[src/rtl/arilla_bus_arbiter_if.sv]
// Controller-side and peripheral-side signals of the arilla bus arbiter.
// The master modport is the arbiter's view; slave is the view of the surrounding bus.
interface arilla_bus_arbiter_if #(
  parameter int NumControllers = 2,
  parameter int DataWidth      = 32,
  parameter int AddrWidth      = 30,
  parameter int ByteEnables    = 4
);
  logic [NumControllers-1:0]             c_read;
  logic [NumControllers-1:0]             c_write;
  logic [NumControllers*AddrWidth-1:0]   c_address;
  logic [NumControllers*ByteEnables-1:0] c_byte_enable;
  logic [NumControllers*DataWidth-1:0]   c_data_ctp;
  logic [DataWidth-1:0]                  c_data_ptc;
  logic [NumControllers-1:0]             c_available;
  logic [NumControllers-1:0]             c_hit;
  logic [NumControllers-1:0]             c_intercept;
  logic [NumControllers-1:0]             c_error;
  logic [NumControllers-1:0]             grant;

  logic                                  m_read;
  logic                                  m_write;
  logic [AddrWidth-1:0]                  m_address;
  logic [ByteEnables-1:0]                m_byte_enable;
  logic [DataWidth-1:0]                  m_data_ctp;
  logic [DataWidth-1:0]                  m_data_ptc;
  logic                                  m_available;
  logic                                  m_hit;
  logic                                  m_intercept;

  modport master (
    input  c_read, c_write, c_address, c_byte_enable, c_data_ctp,
    input  m_data_ptc, m_available, m_hit, m_intercept,
    output c_data_ptc, c_available, c_hit, c_intercept, c_error, grant,
    output m_read, m_write, m_address, m_byte_enable, m_data_ctp
  );

  modport slave (
    output c_read, c_write, c_address, c_byte_enable, c_data_ctp,
    output m_data_ptc, m_available, m_hit, m_intercept,
    input  c_data_ptc, c_available, c_hit, c_intercept, c_error, grant,
    input  m_read, m_write, m_address, m_byte_enable, m_data_ctp
  );
endinterface

[src/rtl/arilla_bus_arbiter.sv]
// Round-robin N-controller arbiter for one arilla peripheral segment, with
// wait-state timeout and unmapped-access error reporting.
module arilla_bus_arbiter #(
  parameter int NumControllers   = 2,
  parameter int DataWidth        = 32,
  parameter int ByteAddressWidth = 32,
  parameter int ByteSize         = 8,
  parameter int TimeoutCycles    = 16
) (
  input  logic                 clk,
  input  logic                 rst,
  arilla_bus_arbiter_if.master bus
);
  localparam int N   = NumControllers;
  localparam int DW  = DataWidth;
  localparam int BPW = DataWidth / ByteSize;
  localparam int AW  = ByteAddressWidth - $clog2(BPW);
  localparam int BE  = BPW;
  localparam int PW  = (N > 1) ? $clog2(N) : 1;
  localparam int CW  = (TimeoutCycles > 1) ? $clog2(TimeoutCycles) : 1;
  localparam logic [CW-1:0] TO_LAST = CW'((TimeoutCycles > 0) ? TimeoutCycles - 1 : 0);

  typedef enum logic {IDLE, GRANT} state_t;

  state_t          state_reg, state_next;
  logic [N-1:0]    grant_reg, grant_next;
  logic [PW-1:0]   ptr_reg, ptr_next;
  logic [CW-1:0]   cnt_reg, cnt_next;

  logic [N-1:0]    req;
  logic [N-1:0]    pick;
  logic [PW-1:0]   gidx;
  logic [PW-1:0]   ptr_adv;
  logic            req_g;
  logic            done;
  logic            tmo;
  int              pick_idx;

  for (genvar gi = 0; gi < N; gi++) begin : g_req
    assign req[gi] = bus.c_read[gi] | bus.c_write[gi];
  end

  // First requester at or after the pointer, wrapping.
  always_comb begin
    pick     = '0;
    pick_idx = 0;
    for (int k = 0; k < N; k++) begin
      pick_idx = int'(ptr_reg) + k;
      if (pick_idx >= N) pick_idx = pick_idx - N;
      if (pick == '0 && req[pick_idx]) pick[pick_idx] = 1'b1;
    end
  end

  always_comb begin
    gidx = '0;
    for (int i = 0; i < N; i++) begin
      if (grant_reg[i]) gidx = PW'(i);
    end
  end

  assign ptr_adv = (gidx == PW'(N - 1)) ? '0 : gidx + PW'(1);
  assign req_g   = |(req & grant_reg);
  assign done    = (state_reg == GRANT) && req_g && bus.m_available;
  // The counter sits at n-1 during the n-th granted cycle.
  assign tmo     = (TimeoutCycles != 0) && (state_reg == GRANT) && req_g &&
                   !bus.m_available && (cnt_reg == TO_LAST);

  always_ff @(posedge clk) begin
    if (rst) begin
      state_reg <= IDLE;
      grant_reg <= '0;
      ptr_reg   <= '0;
      cnt_reg   <= '0;
    end else begin
      state_reg <= state_next;
      grant_reg <= grant_next;
      ptr_reg   <= ptr_next;
      cnt_reg   <= cnt_next;
    end
  end

  always_comb begin
    state_next = state_reg;
    grant_next = grant_reg;
    ptr_next   = ptr_reg;
    cnt_next   = cnt_reg;
    case (state_reg)
      IDLE: begin
        cnt_next = '0;
        if (|req) begin
          state_next = GRANT;
          grant_next = pick;
        end
      end
      GRANT: begin
        if (done || tmo) begin
          state_next = IDLE;
          grant_next = '0;
          ptr_next   = ptr_adv;
          cnt_next   = '0;
        end else if (!req_g) begin
          // Abandoned access: no error, pointer left where it was.
          state_next = IDLE;
          grant_next = '0;
          cnt_next   = '0;
        end else if (cnt_reg != '1) begin
          cnt_next = cnt_reg + CW'(1);
        end
      end
      default: begin
        state_next = IDLE;
        grant_next = '0;
      end
    endcase
  end

  always_comb begin
    bus.c_data_ptc    = bus.m_data_ptc;
    bus.grant         = grant_reg;
    bus.m_read        = 1'b0;
    bus.m_write       = 1'b0;
    bus.m_address     = '1;
    bus.m_byte_enable = '1;
    bus.m_data_ctp    = '1;
    bus.c_available   = '0;
    bus.c_hit         = '0;
    bus.c_intercept   = '0;
    bus.c_error       = '0;
    if (state_reg == GRANT) begin
      for (int i = 0; i < N; i++) begin
        if (grant_reg[i]) begin
          bus.m_read        = bus.c_read[i];
          bus.m_write       = bus.c_write[i];
          bus.m_address     = bus.c_address[i*AW +: AW];
          bus.m_byte_enable = bus.c_byte_enable[i*BE +: BE];
          bus.m_data_ctp    = bus.c_data_ctp[i*DW +: DW];
        end
      end
      bus.c_hit       = grant_reg & {N{bus.m_hit}};
      bus.c_intercept = grant_reg & {N{bus.m_intercept}};
      // A reset landing on a completing cycle must not leak a completion pulse.
      if (!rst) begin
        bus.c_available = grant_reg & {N{done | tmo}};
        bus.c_error     = grant_reg & {N{tmo | (done & !bus.m_hit & !bus.m_intercept)}};
      end
    end
  end
endmodule

[src/flat_wrapper.sv]
// flat-port wrapper written by rule: the top's interface ports become plain ports
module arilla_bus_arbiter_flat 
#(
  parameter int NumControllers   = 2,
  parameter int DataWidth        = 32,
  parameter int ByteAddressWidth = 32,
  parameter int ByteSize         = 8,
  parameter int TimeoutCycles    = 16
)
  (clk, rst, bus_c_read, bus_c_write, bus_c_address, bus_c_byte_enable, bus_c_data_ctp, bus_m_data_ptc, bus_m_available, bus_m_hit, bus_m_intercept, bus_c_data_ptc, bus_c_available, bus_c_hit, bus_c_intercept, bus_c_error, bus_grant, bus_m_read, bus_m_write, bus_m_address, bus_m_byte_enable, bus_m_data_ctp);
  arilla_bus_arbiter_if #(.NumControllers(NumControllers), .DataWidth(DataWidth), .AddrWidth((30)), .ByteEnables((4))) bus_i ();
  input  logic clk;
  input  logic rst;
  input wire logic [$bits(bus_i.c_read)-1:0] bus_c_read;
  input wire logic [$bits(bus_i.c_write)-1:0] bus_c_write;
  input wire logic [$bits(bus_i.c_address)-1:0] bus_c_address;
  input wire logic [$bits(bus_i.c_byte_enable)-1:0] bus_c_byte_enable;
  input wire logic [$bits(bus_i.c_data_ctp)-1:0] bus_c_data_ctp;
  input wire logic [$bits(bus_i.m_data_ptc)-1:0] bus_m_data_ptc;
  input wire logic [$bits(bus_i.m_available)-1:0] bus_m_available;
  input wire logic [$bits(bus_i.m_hit)-1:0] bus_m_hit;
  input wire logic [$bits(bus_i.m_intercept)-1:0] bus_m_intercept;
  output wire logic [$bits(bus_i.c_data_ptc)-1:0] bus_c_data_ptc;
  output wire logic [$bits(bus_i.c_available)-1:0] bus_c_available;
  output wire logic [$bits(bus_i.c_hit)-1:0] bus_c_hit;
  output wire logic [$bits(bus_i.c_intercept)-1:0] bus_c_intercept;
  output wire logic [$bits(bus_i.c_error)-1:0] bus_c_error;
  output wire logic [$bits(bus_i.grant)-1:0] bus_grant;
  output wire logic [$bits(bus_i.m_read)-1:0] bus_m_read;
  output wire logic [$bits(bus_i.m_write)-1:0] bus_m_write;
  output wire logic [$bits(bus_i.m_address)-1:0] bus_m_address;
  output wire logic [$bits(bus_i.m_byte_enable)-1:0] bus_m_byte_enable;
  output wire logic [$bits(bus_i.m_data_ctp)-1:0] bus_m_data_ctp;
  assign bus_i.c_read = bus_c_read;
  assign bus_i.c_write = bus_c_write;
  assign bus_i.c_address = bus_c_address;
  assign bus_i.c_byte_enable = bus_c_byte_enable;
  assign bus_i.c_data_ctp = bus_c_data_ctp;
  assign bus_i.m_data_ptc = bus_m_data_ptc;
  assign bus_i.m_available = bus_m_available;
  assign bus_i.m_hit = bus_m_hit;
  assign bus_i.m_intercept = bus_m_intercept;
  assign bus_c_data_ptc = bus_i.c_data_ptc;
  assign bus_c_available = bus_i.c_available;
  assign bus_c_hit = bus_i.c_hit;
  assign bus_c_intercept = bus_i.c_intercept;
  assign bus_c_error = bus_i.c_error;
  assign bus_grant = bus_i.grant;
  assign bus_m_read = bus_i.m_read;
  assign bus_m_write = bus_i.m_write;
  assign bus_m_address = bus_i.m_address;
  assign bus_m_byte_enable = bus_i.m_byte_enable;
  assign bus_m_data_ctp = bus_i.m_data_ctp;
  arilla_bus_arbiter #(.NumControllers(NumControllers), .DataWidth(DataWidth), .ByteAddressWidth(ByteAddressWidth), .ByteSize(ByteSize), .TimeoutCycles(TimeoutCycles)) u_core (.clk(clk), .rst(rst), .bus(bus_i));
endmodule
[config.mk]
export PLATFORM = asap7
export DESIGN_NAME = arilla_bus_arbiter_flat
export DESIGN_NICKNAME = d
export VERILOG_FILES = /design/src/rtl/arilla_bus_arbiter_if.sv /design/src/rtl/arilla_bus_arbiter.sv /design/src/flat_wrapper.sv
export SDC_FILE = /design/constraint.sdc
export NUM_CORES = 1
export LEC_CHECK = 0
export BUFFER_PORTS_ARGS = -buffer_cell BUFx2_ASAP7_75t_R
export CAP_MARGIN = 5
export CORE_MARGIN = 3
export CORE_UTILIZATION = 32
export CORNER = BC
export DETAILED_ROUTE_END_ITERATION = 12
export GPL_ROUTABILITY_DRIVEN = 0
export PLACE_DENSITY_LB_ADDON = 0.08
export SLEW_MARGIN = 0
export SYNTH_ARGS = -nofsm -noshare
export SYNTH_HDL_FRONTEND = slang
export SYNTH_SLANG_ARGS = --single-unit
[constraint.sdc]
# times in ps, capacitances in fF
create_clock -name clk -period 440 [get_ports clk]
set_input_delay 88 -clock clk [delete_from_list [all_inputs] [get_ports clk]]
set_output_delay 88 -clock clk [all_outputs]
set_load 0.5 [all_outputs]
==> results.py, run 1 <==
metrics = {
    "synthesis": {
        "synthXorXnorAreaFrac_pct": 0.787,
        "synthCells": 173,
        "ys_seq_area_share_pct": 11.5,
        "ys_ff_latch": 8,
        "synth_compound_area_share_pct": 54.1,
        "yosys.area_share.simple_pct": 15.2,
        "yosysTopAreaCell": "OA22x2",
        "synth_comb_area_leader": "compound AO/OA/AOI/OAI gates",
        "ys_warn_count": 1,
        "synthTopCellsByArea": "OA22x2 (47%), BUFx2 (15%), DFFHQNx1 (11%), AND2x2 (3.0%), AND3x1 (3.0%)",
        "synth_fa_ha_area_share_pct": 0,
        "synth_area_sq_um": 20.4,
        "syn_area_per_cell_sq_um": 0.118,
        "synth_cell_types": 23,
        "synth_top_area_share_pct": 47.2,
        "synthesis.nets": 346,
    },
    "setup_path": {
        "worstPathRequired_ps": 352,
        "cp-start-kind": "flop",
        "crit_path_end_kind": "primary output",
        "worstPathArrival_ps": 241,
        "critPathKind": "flop to primary output",
        "worstPathMaxFanout": 67,
    },
    "sta": {
        "finClkSkew_ps": 1.30,
        "fin_hold_ws_ps": 46.5,
        "fin_crit_sh_pct": 74.8,
        "fmax_ghz": 3.04,
        "hold_viol": 0,
        "relSlewSlack_pct": 43.3,
        "slew_viol_final": 0,
        "rsz0062_at_grt": "false",
        "post-route-min-period_ps": 329,
        "setup_viol": 0,
        "worst_pin_slew_ps": 181,
        "fin_setup_tns_ps": 0,
    },
    "route": {
        "finalWirelength_mm": 1.41,
        "drtIter0Drc": 84,
        "vias": 2716,
        "vias_per_cell": 6.72,
        "drc_errors": 0,
        "ant_nets": 0,
        "first_pass_iters": 2,
        "wire_per_inst_um": 3.49,
    },
    "placement": {
        "port_buffers": 218,
        "dp_hpwl_mm": 1.26,
    },
    "die": {
        "die_height_um": 14.0,
        "rows": 28,
        "die_w_um": 14.0,
        "fp.dieArea_sq_um": 195,
        "fp.coreArea_sq_um": 60.0,
        "num_io_pins": 283,
        "initial_utilization_pct": 33.9,
    },
    "global_route": {
        "gr-total-overflow": 0,
        "grt_max_degree": 68,
        "grt_pass1_wl_mm": 1.84,
        "grt_usage_pct": 8.00,
        "grt_pass1_vias": 2519,
    },
    "cells_and_area": {
        "largest_reg_flops": 4,
        "area_delta_synth_final_pct": 70.4,
        "multi_input_area_sq_um": 14.3,
        "nets": 523,
        "fillers": 337,
        "final_common_cell": "BUFx2",
        "drive_gt1_share_pct": 87.9,
        "final-seq-area_sq_um": 2.33,
        "n_antenna_cell": 0,
        "most-common-layout-cells": "BUFx2 (221), OA22x2 (66), DFFHQNx1 (8)",
    },
    "clock_network": {
        "h-tree-depth": 1,
        "cts_buffers": 3,
        "cts_tree": "built",
        "cts_setup_buffers": 0,
        "clk_root_buffer_cell": "BUFx2",
        "holdBufCountCts": 0,
        "cts_resized": 0,
        "cts_sinks": 8,
        "insertion_delay_ps": 28,
        "ctsLongestPathBuffers": 2,
        "clk_pin_slew_ps": 12,
    },
    "power_and_ir_drop": {
        "cellPowerDensity_nw_per_um2": 3400,
        "peakVddDrop_v": 0.000687,
        "p_leak_nw": 25.2,
    },
    "worst_hold_path": {
        "hold_path_class": "flop to flop",
    },
    "job": {
        "cap_violations": 0,
    },
    "run_status": {
        "status": "finished clean",
    },
}
[power by group]
part | internal (W) | leakage [nW] | switching (W)
Combinational | 0.0000447 | 23.8 | 0.0000233
Sequential | 0.0000289 | 1.30 | 0.00000198
Clock | 0.00000915 | 0.130 | 0.00000989
[Yosys cell counts, drive strengths merged]
library cell  count
OA22             66
AND2              7
INV               6
AO22              1
OR5               1
BUF              47
XOR2              1
NAND2             4
NOR2              6
DFFHQN            8
AND3              7
OR3               3
AO21              1
AOI22             1
OA211             2
AO32              5
OAI21             1
OA21              1
OR4               1
OR2               4
[metal layers]
metal	vias up	track usage, %	wire, um
M1	989	-	-
M3	298	12.7	484
M2	1224	11.6	365
M4	185	8.47	300
M6	0	0.531	9
M5	20	7.48	249
M7	-	0	0
[worst max-delay path, stage by stage, from the launching register on]
cell      delay, ps
DFFHQNx1         58
OR2x2            87
OA22x2           36
BUFx2            14
[area by class of cell]
class                           instances  share of cell area [%]
Clock buffer                            3                   0.630
Tap cell                               56                    4.71
Inverter                                6                   0.756
Multi-Input combinational cell        112                    41.1
Timing Repair Buffer                  219                    46.1
Sequential cell                         8                    6.72
[cell families (layout without fill, tap and decap cells)]
logic type	count (synthesis)	count (layout)
xor+xnor	1	1
buf+inv	53	228
flops	8	8
simple gates	33	33
compound gates	78	78
[worst paths after layout]
| kind | from | to | slack (ps) | cells after the start |
|---|---|---|---|---|
| setup / recovery | u_core.state_reg | bus_m_data_ctp[14] | 111 | 3 |
| hold / removal | u_core.ptr_reg | u_core.bus.grant[1] | 46 | 2 |
| setup reg to reg | u_core.state_reg | u_core.bus.grant[1] | 278 | 4 |
| hold reg to reg | u_core.ptr_reg | u_core.bus.grant[1] | 46 | 2 |
[stage by stage]
| stage | std cells | power (W) | utilization [%] | cell area, sq um | setup slack, ps |
|---|---|---|---|---|---|
| after floorplan | 173 | 0.0000626 | - | 20.4 | 189 |
| after CTS | 404 | 0.000118 | 57.8 | 34.7 | 118 |
| after global placement | 401 | 0.0000996 | 57.5 | 34.5 | 151 |
| after global routing | 404 | 0.000122 | 57.8 | 34.7 | 103 |
| final | 404 | 0.000118 | 57.8 | 34.7 | 111 |
| after detailed placement | 401 | 0.000100 | 57.5 | 34.5 | 149 |
Note: power is estimated with default switching activity, not from simulation.
==> run 2: changes to the inputs <==
--- a/config.mk
+++ b/config.mk
@@ -8,7 +8,7 @@
 export BUFFER_PORTS_ARGS = -buffer_cell BUFx2_ASAP7_75t_R
 export CAP_MARGIN = 5
 export CORE_MARGIN = 3
-export CORE_UTILIZATION = 32
+export CORE_UTILIZATION = 30
 export CORNER = BC
 export DETAILED_ROUTE_END_ITERATION = 12
 export GPL_ROUTABILITY_DRIVEN = 0
==> constraint.sdc (replaced) <==
# times in ps, capacitances in fF
create_clock -name clk -period 330 [get_ports clk]
set_input_delay 66 -clock clk [delete_from_list [all_inputs] [get_ports clk]]
set_output_delay 66 -clock clk [all_outputs]
set_load 0.5 [all_outputs]
==> run 2 against run 1 <==
Against the previous run: worst setup slack worse by 73 ps; largest cell class unchanged; sequential share of layout area is 0.056 points lower; via count fell by 1.4%; final cell count up 0.99%; register-to-register slack worse by 110 ps; utilization down 3.4 points; sequential power up 33%.
==> results.py, run 2 (synthesized netlist as in run 1, its figures left out) <==
metrics = {
    "sta": {
        "fmax_ghz": 3.42,
        "relSlewSlack_pct": 64.0,
        "post-route-min-period_ps": 292,
        "hold_viol": 0,
        "setup_viol": 0,
        "fin_crit_sh_pct": 88.6,
        "worst_pin_slew_ps": 115,
        "finClkSkew_ps": 1.14,
        "fin_setup_tns_ps": 0,
        "rsz0062_at_grt": "false",
        "slew_viol_final": 0,
    },
    "cells_and_area": {
        "largest_reg_flops": 4,
        "n_antenna_cell": 0,
        "drive_gt1_share_pct": 88.0,
        "final_common_cell": "BUFx2",
        "most-common-layout-cells": "BUFx2 (221), OA22x2 (66), DFFHQNx1 (8)",
        "nets": 525,
        "fillers": 355,
        "area_delta_synth_final_pct": 71.8,
    },
    "route": {
        "finalWirelength_mm": 1.40,
        "drtIter0Drc": 127,
        "drc_errors": 0,
        "vias": 2677,
        "ant_nets": 0,
        "vias_per_cell": 6.56,
        "first_pass_iters": 4,
        "wire_per_inst_um": 3.43,
    },
    "setup_path": {
        "worstPathRequired_ps": 264,
        "crit_path_end_kind": "primary output",
        "cp_slowest_cell": "DFFHQNx1",
        "critPathTopFamily": "flip-flops",
        "cp-start-kind": "flop",
        "crit_buf_inv": 2,
        "worstPathArrival_ps": 226,
        "slowest_delay_ps": 59,
        "critPathKind": "flop to primary output",
        "crit_chain": "NOR2x2 > NAND2x1 > BUFx6f > OA22x2 > BUFx2",
        "worstPathMaxFanout": 66,
    },
    "clock_network": {
        "clk_pin_slew_ps": 11,
        "ctsLongestPathBuffers": 2,
        "cts_sinks": 8,
        "clk_root_buffer_cell": "BUFx2",
        "cts_resized": 0,
        "insertion_delay_ps": 27,
        "cts_tree": "built",
        "holdBufCountCts": 0,
        "cts_setup_buffers": 0,
        "cts_buffers": 3,
        "h-tree-depth": 1,
    },
    "global_route": {
        "gr-total-overflow": 0,
        "grt_usage_pct": 7.70,
        "grt_pass1_wl_mm": 1.84,
        "grt_max_degree": 67,
        "grt_pass1_vias": 2597,
    },
    "die": {
        "initial_utilization_pct": 31.7,
        "rows": 29,
        "num_io_pins": 283,
        "fp.dieArea_sq_um": 203,
        "die_height_um": 14.2,
        "fp.coreArea_sq_um": 64.3,
        "die_w_um": 14.2,
    },
    "placement": {
        "dp_hpwl_mm": 1.25,
        "port_buffers": 218,
    },
    "power_and_ir_drop": {
        "peakVddDrop_v": 0.000928,
        "total_power_w": 0.000157,
        "p_leak_nw": 25.7,
        "cellPowerDensity_nw_per_um2": 4480,
    },
    "worst_hold_path": {
        "hold_path_class": "flop to flop",
    },
    "job": {
        "cap_violations": 0,
    },
    "run_status": {
        "status": "finished clean",
    },
}
## run 2: cell types whose count changed in the layout (fill, tap and decap cells not counted)
cell,change
BUFx6f,+1
BUFx3,+1
## run 2: metal layers
metal	track usage, %	share of wire [%]	wire (um)	up-vias
M6	0.459	0.57	8	0
M2	11.1	25	346	1201
M7	0	0	0	-
M4	7.10	20	281	179
M3	11.9	34	471	288
M5	8.80	21	291	16
M1	-	-	-	993
## run 2: area by class of cell
| class | count | area (sq um) | share of cell area [%] |
|---|---|---|---|
| Timing Repair Buffer | 221 | 16.2 | 46.3 |
| Tap cell | 58 | 1.69 | 4.83 |
| Multi-Input combinational cell | 112 | 14.3 | 40.8 |
| Inverter | 6 | 0.262 | 0.750 |
| Sequential cell | 8 | 2.33 | 6.67 |
| Clock buffer | 3 | 0.219 | 0.625 |
## run 2: metrics by stage
step                util (%)  instance area (sq um)  cells  hold WS [ps]  setup WS, ps
global placement        54.1                   34.8    405          47.2          90.2
global route            54.4                   35.0    408          49.2          44.3
CTS                     54.4                   35.0    408          47.1          58.4
detailed placement      54.1                   34.8    405          46.6          89.3
floorplan                  -                   20.4    173          45.3           115
finish                  54.4                   35.0    408          47.0          37.6
## run 2: worst reg2reg max path, delay by kind of cell (launching register included)
kind	cells	stage delay (ps)
DFF	1	57
and+or+nand+nor	3	73
AOI/OAI and AO/OA	1	25
## run 2: power breakdown
group / total [W] / internal, W / switching, W / leakage, nW
clock network: 0.0000247 / 0.0000122 / 0.0000125 / 0.130
logic: 0.0000907 / 0.0000595 / 0.0000312 / 24.2
registers: 0.0000412 / 0.0000385 / 0.00000272 / 1.30
total: 0.000157 / 0.000110 / 0.0000464 / 25.7
## run 2: path summary, 6_finish.rpt
kind	start	end	slack, ps	cells after the start
worst max-delay path	u_core.state_reg	bus_m_data_ctp[29]	38	5
worst min-delay path	u_core.ptr_reg	u_core.bus.grant[1]	47	2
worst max register to register	u_core.state_reg	u_core.cnt_reg[2]	168	4
worst min register to register	u_core.ptr_reg	u_core.bus.grant[1]	47	2
==> run 3: changes to the inputs <==
==> constraint.sdc (replaced) <==
# times in ps, capacitances in fF
create_clock -name clk -period 310 [get_ports clk]
set_input_delay 62 -clock clk [delete_from_list [all_inputs] [get_ports clk]]
set_output_delay 62 -clock clk [all_outputs]
set_load 0.5 [all_outputs]
==> run 3 against run 2 <==
Against the previous run: clock skew rose by 0.13 ps; clock power grew 6%; worst hold slack better by 0.34 ps; critical path depth did not move; largest power group unchanged.
==> results.py, run 3 (synthesized netlist as in run 1, its figures left out) <==
metrics = {
    "run_status": {
        "status": "finished clean",
    },
    "route": {
        "drtIter0Drc": 92,
        "ant_nets": 0,
        "wire_per_inst_um": 3.42,
        "vias": 2703,
        "wl_m3_um": 482,
        "top_layer": "M6",
        "drc_errors": 0,
        "vias_per_cell": 6.63,
        "drt-m2-wl_um": 335,
        "first_pass_iters": 4,
        "route.m4.wl_um": 285,
        "finalWirelength_mm": 1.40,
    },
    "sta": {
        "post-route-min-period_ps": 277,
        "finClkSkew_ps": 1.27,
        "worst_pin_slew_ps": 85.8,
        "fmax_ghz": 3.61,
        "setup_viol": 0,
        "fin_setup_tns_ps": 0,
        "relSlewSlack_pct": 73.2,
        "rsz0062_at_grt": "false",
        "slew_viol_final": 0,
        "fin_crit_sh_pct": 89.4,
        "hold_viol": 0,
    },
    "global_route": {
        "gr-total-overflow": 0,
        "grt_max_degree": 67,
        "grt_pass1_vias": 2548,
        "grt_pass1_wl_mm": 1.80,
        "grt_usage_pct": 7.61,
    },
    "clock_network": {
        "ctsLongestPathBuffers": 2,
        "cts_tree": "built",
        "holdBufCountCts": 0,
        "cts_setup_buffers": 0,
        "clk_root_buffer_cell": "BUFx2",
        "h-tree-depth": 1,
        "cts_resized": 0,
        "cts_buffers": 3,
        "insertion_delay_ps": 28,
        "cts_sinks": 8,
        "clk_pin_slew_ps": 11,
    },
    "cells_and_area": {
        "area_delta_synth_final_pct": 72.1,
        "final_common_cell": "BUFx2",
        "largest_reg_flops": 4,
        "nets": 525,
        "n_antenna_cell": 0,
        "fillers": 385,
        "drive_gt1_share_pct": 88.0,
        "most-common-layout-cells": "BUFx2 (221), OA22x2 (66), DFFHQNx1 (8)",
    },
    "setup_path": {
        "timing.rr.start": "u_core.state_reg",
        "cp_slowest_cell": "DFFHQNx1",
        "cp-start-kind": "flop",
        "crit_chain": "NOR2x2 > NAND2x1 > BUFx6f > OA22x2 > BUFx2",
        "r2r_setup_slack_ps": 146,
        "worstPathMaxFanout": 66,
        "slowest_delay_ps": 59,
        "crit_path_end_kind": "primary output",
        "startpoint": "u_core.state_reg",
        "worstPathRequired_ps": 248,
        "worstPathArrival_ps": 215,
        "critPathKind": "flop to primary output",
    },
    "die": {
        "die_w_um": 14.2,
        "die_height_um": 14.2,
        "rows": 29,
        "num_io_pins": 283,
        "initial_utilization_pct": 31.7,
        "fp.dieArea_sq_um": 203,
        "fp.coreArea_sq_um": 64.3,
    },
    "placement": {
        "dp_hpwl_mm": 1.26,
        "port_buffers": 218,
    },
    "worst_hold_path": {
        "hp-start": "u_core.cnt_reg[3]",
        "hold_path_class": "flop to flop",
    },
    "power_and_ir_drop": {
        "cellPowerDensity_nw_per_um2": 4750,
        "total_power_w": 0.000167,
        "p_leak_nw": 25.8,
        "peakVddDrop_v": 0.00101,
    },
    "job": {
        "cap_violations": 0,
    },
}
==> run 3: cell types whose count changed in the layout (fill, tap and decap cells not counted) <==
cell,before,now
BUFx3,2,1
BUFx6f,1,2
==> run 3: where the power goes <==
group | internal [W] | total [W] | switching (W) | leakage, nW
sequential | 0.0000410 | 0.0000438 | 0.00000284 | 1.30
clock | 0.0000130 | 0.0000263 | 0.0000134 | 0.130
combinational | 0.0000631 | 0.0000964 | 0.0000332 | 24.4
==> run 3: critical path, delay by kind of cell, from the launching register on <==
kind                   cells  cell delay [ps]
buffers and inverters      2               39
flip-flops                 1               59
AO/OA/AOI/OAI              1               26
AND/OR/NAND/NOR            2               40
==> run 3: final cells by class <==
| cell class | instances | area [sq um] | area share (%) |
|---|---|---|---|
| clock buffer | 3 | 0.219 | 0.624 |
| inverter | 6 | 0.262 | 0.749 |
| multi-input combinational | 112 | 14.3 | 40.7 |
| sequential | 8 | 2.33 | 6.66 |
| tap | 58 | 1.69 | 4.83 |
| timing repair buffer | 221 | 16.3 | 46.4 |
==> run 3: path summary, 6_finish.rpt <==
path                              to  cells after the start
setup / recovery  bus_m_data_ctp[24]                      5
hold / removal     u_core.cnt_reg[3]                      2
setup reg to reg   u_core.cnt_reg[2]                      4
hold reg to reg    u_core.cnt_reg[3]                      2
==> run 3: metal layers <==
layer / vias to the layer above / GRT usage (%)
M1: 993 / -
M2: 1227 / 10.8
M3: 281 / 11.9
M4: 186 / 7.18
M5: 16 / 8.58
M6: 0 / 0.459
M7: - / 0
==> run 3: per-stage QoR <==
stage	setup slack, ps	cells	instance area [sq um]	hold WS (ps)	util (%)
after floorplan	99.2	173	20.4	45.3	-
after global placement	73.5	405	34.8	46.4	54.2
after detailed placement	71.9	405	34.8	46.3	54.2
after CTS	40.3	408	35.1	47.1	54.5
after global routing	28.0	408	35.1	48.8	54.5
final	32.8	408	35.1	47.4	54.5
